===== src/rtl/mem_port_arbiter.sv =====
// ============================================================================
//  Module   : mem_port_arbiter
//  Purpose  : Shares one single-ported, variable-latency memory between the
//             instruction-fetch stage and the load/store stage. Data accesses
//             win by default; a starvation counter forces a fetch grant after
//             STARVE_LIMIT consecutive data grants taken while a fetch waited.
//             One access is outstanding at a time; every access walks
//             IDLE -> BUSY -> RESP, so the repeat interval is at least 3 cycles.
//  Revision : 1.0  initial release
// ----------------------------------------------------------------------------
//  Ports
//   clk_i        in   1       clock, rising edge
//   rst_i        in   1       asynchronous active-high reset
//   if_req_i     in   1       fetch request, held until if_valid_o
//   if_addr_i    in   ADDR_W  fetch address
//   if_data_o    out  DATA_W  fetched instruction, valid with if_valid_o
//   if_valid_o   out  1       one-cycle fetch completion pulse
//   if_stall_o   out  1       if_req_i & ~if_valid_o
//   dm_req_i     in   1       data request, held until dm_valid_o
//   dm_we_i      in   1       1 = store, 0 = load
//   dm_addr_i    in   ADDR_W  data address
//   dm_wdata_i   in   DATA_W  store data
//   dm_rdata_o   out  DATA_W  load data, valid with dm_valid_o
//   dm_valid_o   out  1       one-cycle data completion pulse
//   dm_stall_o   out  1       dm_req_i & ~dm_valid_o
//   mem_req_o    out  1       memory request, held until mem_ack_i
//   mem_we_o     out  1       memory write enable
//   mem_addr_o   out  ADDR_W  memory address
//   mem_wdata_o  out  DATA_W  memory write data
//   mem_ack_i    in   1       memory completion (may coincide with mem_req_o rise)
//   mem_rdata_i  in   DATA_W  memory read data, valid with mem_ack_i
// ============================================================================
`default_nettype none

module mem_port_arbiter #(
   parameter int ADDR_W       = 32,
   parameter int DATA_W       = 32,
   parameter int STARVE_LIMIT = 4
) (
   input  logic              clk_i,
   input  logic              rst_i,
   input  logic              if_req_i,
   input  logic [ADDR_W-1:0] if_addr_i,
   output logic [DATA_W-1:0] if_data_o,
   output logic              if_valid_o,
   output logic              if_stall_o,
   input  logic              dm_req_i,
   input  logic              dm_we_i,
   input  logic [ADDR_W-1:0] dm_addr_i,
   input  logic [DATA_W-1:0] dm_wdata_i,
   output logic [DATA_W-1:0] dm_rdata_o,
   output logic              dm_valid_o,
   output logic              dm_stall_o,
   output logic              mem_req_o,
   output logic              mem_we_o,
   output logic [ADDR_W-1:0] mem_addr_o,
   output logic [DATA_W-1:0] mem_wdata_o,
   input  logic              mem_ack_i,
   input  logic [DATA_W-1:0] mem_rdata_i
);

   localparam int                CNT_W = $clog2(STARVE_LIMIT + 1);
   localparam logic [CNT_W-1:0]  LIMIT = CNT_W'(STARVE_LIMIT);

   typedef enum logic [1:0] {
      IDLE    = 2'd0,
      IF_BUSY = 2'd1,
      DM_BUSY = 2'd2,
      RESP    = 2'd3
   } state_t;

   state_t            state,      state_nx;
   logic [CNT_W-1:0]  starve_cnt, starve_cnt_nx;
   logic              resp_dm,    resp_dm_nx;     // RESP belongs to the data side
   logic [ADDR_W-1:0] addr_q,     addr_nx;
   logic              we_q,       we_nx;
   logic [DATA_W-1:0] wdata_q,    wdata_nx;
   logic [DATA_W-1:0] if_data_q,  if_data_nx;
   logic [DATA_W-1:0] dm_rdata_q, dm_rdata_nx;

   logic              dm_wins;

   // Data wins unless a fetch is waiting and has already been passed over
   // STARVE_LIMIT times in a row.
   assign dm_wins = dm_req_i && (!if_req_i || (starve_cnt < LIMIT));

   always_ff @(posedge clk_i or posedge rst_i) begin
      if (rst_i) begin
         state      <= IDLE;
         starve_cnt <= '0;
         resp_dm    <= 1'b0;
         addr_q     <= '0;
         we_q       <= 1'b0;
         wdata_q    <= '0;
         if_data_q  <= '0;
         dm_rdata_q <= '0;
      end else begin
         state      <= state_nx;
         starve_cnt <= starve_cnt_nx;
         resp_dm    <= resp_dm_nx;
         addr_q     <= addr_nx;
         we_q       <= we_nx;
         wdata_q    <= wdata_nx;
         if_data_q  <= if_data_nx;
         dm_rdata_q <= dm_rdata_nx;
      end
   end

   always_comb begin
      state_nx      = state;
      starve_cnt_nx = starve_cnt;
      resp_dm_nx    = resp_dm;
      addr_nx       = addr_q;
      we_nx         = we_q;
      wdata_nx      = wdata_q;
      if_data_nx    = if_data_q;
      dm_rdata_nx   = dm_rdata_q;

      case (state)
         IDLE: begin
            if (dm_wins) begin
               state_nx = DM_BUSY;
               addr_nx  = dm_addr_i;
               we_nx    = dm_we_i;
               wdata_nx = dm_wdata_i;
               // With a fetch waiting this branch is only reachable while
               // starve_cnt < LIMIT, so the increment saturates at LIMIT.
               if (if_req_i) begin
                  starve_cnt_nx = starve_cnt + CNT_W'(1);
               end else begin
                  starve_cnt_nx = '0;
               end
            end else if (if_req_i) begin
               state_nx      = IF_BUSY;
               addr_nx       = if_addr_i;
               we_nx         = 1'b0;
               wdata_nx      = '0;
               starve_cnt_nx = '0;
            end else begin
               starve_cnt_nx = '0;
            end
         end

         IF_BUSY: begin
            if (mem_ack_i) begin
               if_data_nx = mem_rdata_i;
               resp_dm_nx = 1'b0;
               state_nx   = RESP;
            end
         end

         DM_BUSY: begin
            if (mem_ack_i) begin
               // A store completes without disturbing the last load result.
               if (!we_q) begin
                  dm_rdata_nx = mem_rdata_i;
               end
               resp_dm_nx = 1'b1;
               state_nx   = RESP;
            end
         end

         RESP: begin
            state_nx = IDLE;
         end

         default: begin
            state_nx = IDLE;
         end
      endcase
   end

   // Memory side: request is a pure function of state so an async reset
   // drops it immediately.
   assign mem_req_o   = (state == IF_BUSY) || (state == DM_BUSY);
   assign mem_we_o    = (state == DM_BUSY) && we_q;
   assign mem_addr_o  = addr_q;
   assign mem_wdata_o = wdata_q;

   // Pipeline side
   assign if_data_o   = if_data_q;
   assign dm_rdata_o  = dm_rdata_q;
   assign if_valid_o  = (state == RESP) && !resp_dm;
   assign dm_valid_o  = (state == RESP) &&  resp_dm;

   // Stalls depend only on request and valid, never on mem_ack_i.
   assign if_stall_o  = if_req_i && !if_valid_o;
   assign dm_stall_o  = dm_req_i && !dm_valid_o;

endmodule

`default_nettype wire


===== config.mk =====
export PLATFORM = ihp-sg13g2
export DESIGN_NAME = mem_port_arbiter
export DESIGN_NICKNAME = d
export VERILOG_FILES = /design/src/rtl/mem_port_arbiter.sv
export SDC_FILE = /design/constraint.sdc
export NUM_CORES = 1
export LEC_CHECK = 0
export ABC_AREA = 1
export BUFFER_PORTS_ARGS = -buffer_cell sg13g2_buf_2
export CORE_UTILIZATION = 35
export DETAILED_ROUTE_END_ITERATION = 12
export GPL_TIMING_DRIVEN = 0
export PLACE_DENSITY_LB_ADDON = 0.08
export RECOVER_POWER = 25
export SLEW_MARGIN = 15
export SYNTH_ARGS = -nofsm -noshare
export SYNTH_HDL_FRONTEND = slang
export SYNTH_SLANG_ARGS = --single-unit

===== constraint.sdc =====
create_clock -name clk_i -period 4 [get_ports clk_i]
set_input_delay 0.4 -clock clk_i [delete_from_list [all_inputs] [get_ports clk_i]]
set_output_delay 0.4 -clock clk_i [all_outputs]
set_load 0.02 [all_outputs]

==> results of run 1 <==
-- synth_stat cells (all sizes together) --
| library cell | count |
|---|---|
| a21oi | 3 |
| buf | 41 |
| dfrbpq | 135 |
| inv | 77 |
| nand2 | 179 |
| nand2b | 32 |
| nand3 | 36 |
| nand3b | 32 |
| nor2 | 12 |
| nor2b | 1 |
| nor3 | 1 |
| o21ai | 100 |
-- sequential cells by signal, indices dropped and copies added (netlist names) --
name / flops
dm_rdata_o: 32
if_data_o: 32
mem_addr_o: 32
mem_wdata_o: 32
resp_dm: 1
starve_cnt: 3
state: 2
we_q: 1
-- worst max-delay path, delay by kind of cell, from the launching register on --
family / cells / cell delay (ns)
DFF: 1 / 0.23
buffers and inverters: 1 / 0.11
and+or+nand+nor: 3 / 0.37
-- through the flow --
stage / utilization [%] / cells / cell area (sq um)
floorplan: - / 649 / 10900
global placement: 43.6 / 915 / 13400
detailed placement: 45.1 / 977 / 13800
CTS: 50.1 / 1033 / 15300
global route: 50.1 / 1033 / 15300
finish: 50.1 / 1033 / 15300
-- cell families after synthesis --
| kind of cell | after synthesis | share of synthesized area [%] |
|---|---|---|
| AO/OA/AOI/OAI | 103 | 8.54 |
| buffers and inverters | 118 | 8.77 |
| AND/OR/NAND/NOR | 293 | 22.3 |
| flip-flops | 135 | 60.4 |
-- area by class of cell --
| class | instances | area [sq um] |
|---|---|---|
| fillers | 1806 | 15300 |
| clock inverters | 7 | 38.1 |
| inverters | 77 | 426 |
| plain buffers | 41 | 519 |
| clock buffers | 49 | 1500 |
| multi-input cells | 396 | 3370 |
| repair buffers | 328 | 2860 |
| flip-flops and latches | 135 | 6610 |
-- worst max-delay path by stage --
stage                                  end  slack, ns  cells after the start
2_1_floorplan    dm_rdata_o[0]$_DFFE_PP0P_       1.09                      1
5_1_grt        mem_wdata_o[24]$_DFFE_PP0P_       2.40                      9
3_5_place_dp   mem_wdata_o[30]$_DFFE_PP0P_       2.18                     10
4_1_cts                         dm_stall_o       2.51                      4
3_3_place_gp     if_data_o[22]$_DFFE_PP0P_      -0.03                      2
6_report                        dm_stall_o       2.52                      4
-- per-layer routing --
metal,wire length [um],vias up,global-route usage [%]
Metal1,-,2930,-
Metal2,14000,2447,18.6
Metal3,14500,19,15.3
Metal4,89,0,0
Metal5,0,-,0
-- power groups by stage --
stage | logic (mW) | clock network [mW] | registers, mW
floorplan | 0.630 | 0 | 3.19
global placement | 1.67 | 0 | 2.89
detailed placement | 1.73 | 0 | 2.88
CTS | 1.73 | 1.70 | 2.87
global route | 1.86 | 1.77 | 2.91
finish | 1.69 | 1.68 | 2.86
==> flow_metrics.tcl, run 1 <==
set metrics [dict create \
    status "finished, violations left" \
    violations "fanout limit" \
    swShare_pct 27.2 \
    synth_top_area_share_pct 60.4 \
    cp_slowest_cell "dfrbpq_1" \
    grt_pass1_wl_mm 42.1 \
    drc 0 \
    postRouteAntennaNets 0 \
    nWellTaps 0 \
    drive_above_1_share_pct 33.8 \
    drv_fanout 1 \
    fin_skew_ns 0.00436 \
    viasPerCell 5.22 \
    power_mw 6.23 \
    synth.distinct_cells 18 \
    syn_nets 783 \
    cts_resized 0 \
    drtIter0Drc 202 \
    areaGrowthSynthToFinish_pct 40.1 \
    timing.rr.end "mem_wdata_o[1]$_DFFE_PP0P_" \
    ys_warn_count 1 \
    layout_common_cells "272 x buf_2, 179 x nand2_1, 135 x dfrbpq_1, 100 x o21ai_1, 82 x inv_1" \
    fmax_mhz 678 \
    final_common_cell "buf_2" \
    timing_hold_violations_final 0 \
    syn_avg_cell_area_sq_um 16.9 \
    fin_crit_sh_pct 36.9 \
    p_clk_share_pct 27.0 \
    worst_slack_ns 2.52 \
    p_per_area_mw_per_mm2 407 \
    arrival_ns 1.08 \
    hold_buffers 0 \
    grt_usage_pct 8.40 \
    clk_latency_ns 0.37 \
    htreeDepth 5 \
    rsz0062_at_grt "false" \
    grt_overflow_total 0 \
    num-nets-final 1162 \
    rows 46 \
    die_h_um 212 \
    worstRegToRegCells 9 \
    grt_start_max_net_pins 17 \
    grt_pass1_vias 6016 \
    max_slew_margin_pct 89.8 \
    gp_congestion 0.577 \
    io_pins 268 \
    cts_buffers 49 \
    max_slew.worst_pin.slew_ns 0.255 \
    cp.required_ns 3.60 \
    antenna_found_initial 0 \
    fp.dieW_um 212 \
    critPathLaunch "state[1]$_DFFE_PP0P_" \
    path_class "reg -> out" \
    seqPwrFrac_pct 45.9 \
    netlist_area_sq_mm 0.0109 \
    p_int_mw 4.54 \
    maxCapViolations 0 \
    crit_chain "nand2_1 > nor2b_1 > nor2_1 > buf_2" \
    clkSinkCount 135 \
    ys_ff_latch 135 \
    worst-path-max-fanout 5 \
    hold-path-cell-count 3 \
    combPwrFrac_pct 27.1 \
    slew_violations 0 \
    io_buffers 266 \
    drt_wl_total_mm 28.6 \
    dp_hpwl_mm 22.9 \
    timing.rr.start "state[1]$_DFFE_PP0P_" \
    peakVddDrop_mv 3.99 \
    wl_per_cell_um 27.7 \
    postCtsSetupRepairBufs 0 \
    vias 5396 \
    synth_top_area_cell "dfrbpq_1" \
    hold_slack_ns 0.205 \
    dieArea_sq_mm 0.0449 \
    clk_path_buf_depth 3 \
    synth_cells 649 \
    min_to "mem_wdata_o[21]$_DFFE_PP0P_" \
    period_minus_slack_ns 1.48 \
    slowest_delay_ns 0.23 \
    root_buffer "buf_8" \
    holdCritPathClass "in -> reg" \
    leakage_nw 1060 \
    start_util_pct 35.7 \
    drt_first_pass_iters 4 \
    preCtsSetupSlack_ns 2.18 \
    cp-start-kind "register" \
    yosysSeqAreaShare_pct 60.4 \
    coreArea_sq_mm 0.0306 \
    cp-end-kind "primary output" \
    tns_ns 0 \
    diodes 0 \
    clk_pin_slew_ns 0.03 \
    cts_tree "done" \
    worstHoldStart "dm_wdata_i[21]" \
    synth_area_leaders "dfrbpq_1 60%, nand2_1 12%, o21ai_1 8.3%" \
    r2r_slack_ns 2.57 \
    switchingPower_mw 1.69 \
    setup_viol 0 \
]
Power figures use the tool's default switching activity.
==> inputs of run 2 (changes only) <==
--- a/config.mk
+++ b/config.mk
@@ -5,7 +5,7 @@
 export SDC_FILE = /design/constraint.sdc
 export NUM_CORES = 1
 export LEC_CHECK = 0
-export ABC_AREA = 1
+export ABC_AREA = 0
 export BUFFER_PORTS_ARGS = -buffer_cell sg13g2_buf_2
 export CORE_UTILIZATION = 35
 export DETAILED_ROUTE_END_ITERATION = 12
==> constraint.sdc (replaced) <==
create_clock -name clk_i -period 1.5 [get_ports clk_i]
set_input_delay 0.15 -clock clk_i [delete_from_list [all_inputs] [get_ports clk_i]]
set_output_delay 0.15 -clock clk_i [all_outputs]
set_load 0.02 [all_outputs]
==> run 2 against run 1 <==
The run still ends with fanout limit unresolved. Routed wire length increased by 20%. Critical endpoint is now dm_rdata_o[26]$_DFFE_PP0P_. Highest routed layer unchanged. Area after synthesis grew 4.7%. Clock-buffer cell count unchanged. Clock skew up 0.0055 ns. Non-clock buffer count rose by 131. Critical path type is now reg -> reg. Synthesized cell count decreased by 14%. Register-to-register slack got worse by 2.5 ns. Via count up 13%.
==> flow_metrics.tcl, run 2 <==
set metrics [dict create \
    areaGrowthSynthToFinish_pct 53.6 \
    htreeDepth 5 \
    cp-end-kind "register" \
    dp_hpwl_mm 26.6 \
    grt_pass1_vias 6772 \
    peakVddDrop_mv 10.4 \
    max_slew.worst_pin.slew_ns 0.265 \
    syn_nets 691 \
    wl_metal2_mm 17.8 \
    leakage_nw 1070 \
    synth.distinct_cells 27 \
    synth_area_leaders "dfrbpq_1 58%, mux2_1 9.8%, a21oi_1 5.4%" \
    synth_top_area_cell "dfrbpq_1" \
    max_slew_margin_pct 89.4 \
    r2r_slack_ns 0.11 \
    final_common_cell "buf_2" \
    antenna_found_initial 0 \
    synth_ff_type "dfrbpq_1" \
    route.metal4.wl_um 635 \
    timing_hold_violations_final 0 \
    synth_top_area_share_pct 57.7 \
    worst-path-max-fanout 8 \
    fin_crit_sh_pct 92.9 \
    drc 0 \
    ys_ff_latch 135 \
    synthMuxAreaShare_pct 10.2 \
    drt_wl_total_mm 34.4 \
    hold_slack_ns 0.0541 \
    status "finished, violations left" \
    ys_warn_count 1 \
    cts_buffers 49 \
    period_minus_slack_ns 1.39 \
    io_buffers 266 \
    wl_metal3_mm 16.0 \
    netlist_area_sq_mm 0.0115 \
    layout_common_cells "293 x buf_2, 135 x dfrbpq_1, 98 x dlygate4sd3_1, 88 x buf_1" \
    fp.dieW_um 216 \
    seq_area_sq_mm 0.00661 \
    fillers 1714 \
    rsz0062_at_grt "false" \
    synth-compound-area-share_pct 15.1 \
    drv_fanout 1 \
    drive_above_1_share_pct 35.2 \
    yosysSeqAreaShare_pct 57.7 \
    clkSinkCount 135 \
    root_buffer "buf_8" \
    cp-start-kind "register" \
    num-nets-final 1184 \
    path_class "reg -> reg" \
    clk_latency_ns 0.37 \
    coreArea_sq_mm 0.0321 \
    clk_pin_slew_ns 0.03 \
    cts_tree "done" \
    fmax_mhz 717 \
    start_util_pct 35.7 \
    grt_overflow_total 0 \
    maxUsedRoutingLayer "Metal4" \
    fin_skew_ns 0.00984 \
    die_h_um 216 \
    setup_viol 0 \
    diodes 0 \
    multi_input_area_sq_mm 0.00380 \
    violations "fanout limit" \
    holdCritPathClass "in -> reg" \
    grt_pass1_wl_mm 50.9 \
    synthSimpleGateAreaFrac_pct 7.90 \
    cp.required_ns 1.74 \
    vias 6115 \
    p_per_area_mw_per_mm2 1010 \
    nWellTaps 0 \
    power_mw 17.8 \
    drtIter0Drc 306 \
    netlist_top_cells_count "135 x dfrbpq_1, 68 x a21oi_1, 68 x o21ai_1" \
    clk_path_buf_depth 3 \
    dieArea_sq_mm 0.0466 \
    maxCapViolations 0 \
    synthXorXnorAreaFrac_pct 0 \
    viasPerCell 5.80 \
    grt_usage_pct 9.77 \
    drt_first_pass_iters 4 \
    gp_congestion 0.602 \
    wl_per_cell_um 32.6 \
    slew_violations 0 \
    syn_avg_cell_area_sq_um 20.6 \
    synth_comb_area_leader "compound AO/OA/AOI/OAI gates" \
    synth_cells 557 \
    yosysMostFrequentCell "dfrbpq_1" \
    postRouteAntennaNets 0 \
    grt_start_max_net_pins 17 \
    arrival_ns 1.64 \
    rows 47 \
    io_pins 268 \
]
## run 2: repair_timing
item | in CTS | in global routing
pin swaps | 0 | 1
endpoints found under the setup margin | 49 | 69
hold buffers | 98 | 0
resized for setup | 7 | 4
setup buffers | 0 | 1
endpoints found under the hold margin | 130 | 0
## run 2: cell families after synthesis
kind of cell / count (synthesis)
simple gates: 92
buf+inv: 96
compound gates: 170
flops: 135
mux: 64
## run 2: worst paths after layout
check / start / end / cells after the start
hold reg to reg: mem_addr_o[24]$_DFFE_PP0P_ / mem_addr_o[24]$_DFFE_PP0P_ / 2
min in group asynchronous: rst_i / if_data_o[2]$_DFFE_PP0P_ / 4
hold / removal: if_req_i / starve_cnt[1]$_DFFE_PP0P_ / 3
max in group asynchronous: rst_i / if_data_o[1]$_DFFE_PP0P_ / 5
setup reg to reg: state[1]$_DFFE_PP0P_ / dm_rdata_o[26]$_DFFE_PP0P_ / 8
setup / recovery: state[1]$_DFFE_PP0P_ / dm_rdata_o[26]$_DFFE_PP0P_ / 8
## run 2: power breakdown
group | switching, mW | internal [mW]
clock network | 1.33 | 3.17
registers | 0.583 | 7.22
logic | 2.90 | 2.58
total | 4.82 | 13.0
## run 2: cell type report
type / count / share of cell area [%]
buffer: 58 / 4.76
clock buffer: 49 / 8.55
clock inverter: 7 / 0.217
inverter: 38 / 1.18
multi-input combinational: 326 / 21.6
sequential: 135 / 37.6
timing repair buffer: 442 / 26.1
## run 2: per-stage QoR
stage          worst slack, ns  cell area [sq um]  util (%)  TNS, ns  cells
6_report                 0.106              17600      54.9        0   1055
5_1_grt                 0.0275              17600      54.9        0   1055
4_1_cts                 0.0162              17600      54.8        0   1054
3_5_place_dp            -0.118              14400      45.0    -3.92    900
3_3_place_gp             0.200              13900      43.3        0    823
2_1_floorplan            0.516              11500         -        0    557
## run 2: worst max-delay path, cell delays in order (launching register included)
cell	delay, ns
dfrbpq_1	0.21
buf_16	0.09
buf_2	0.11
nor2b_2	0.15
and3_1	0.16
buf_8	0.10
buf_16	0.08
buf_2	0.15
mux2_1	0.20
## run 2: routing by layer
layer | GRT usage [%] | vias up
Metal4 | 0.123 | 0
Metal1 | - | 3106
Metal3 | 16.3 | 120
Metal5 | 0 | -
Metal2 | 23.3 | 2889
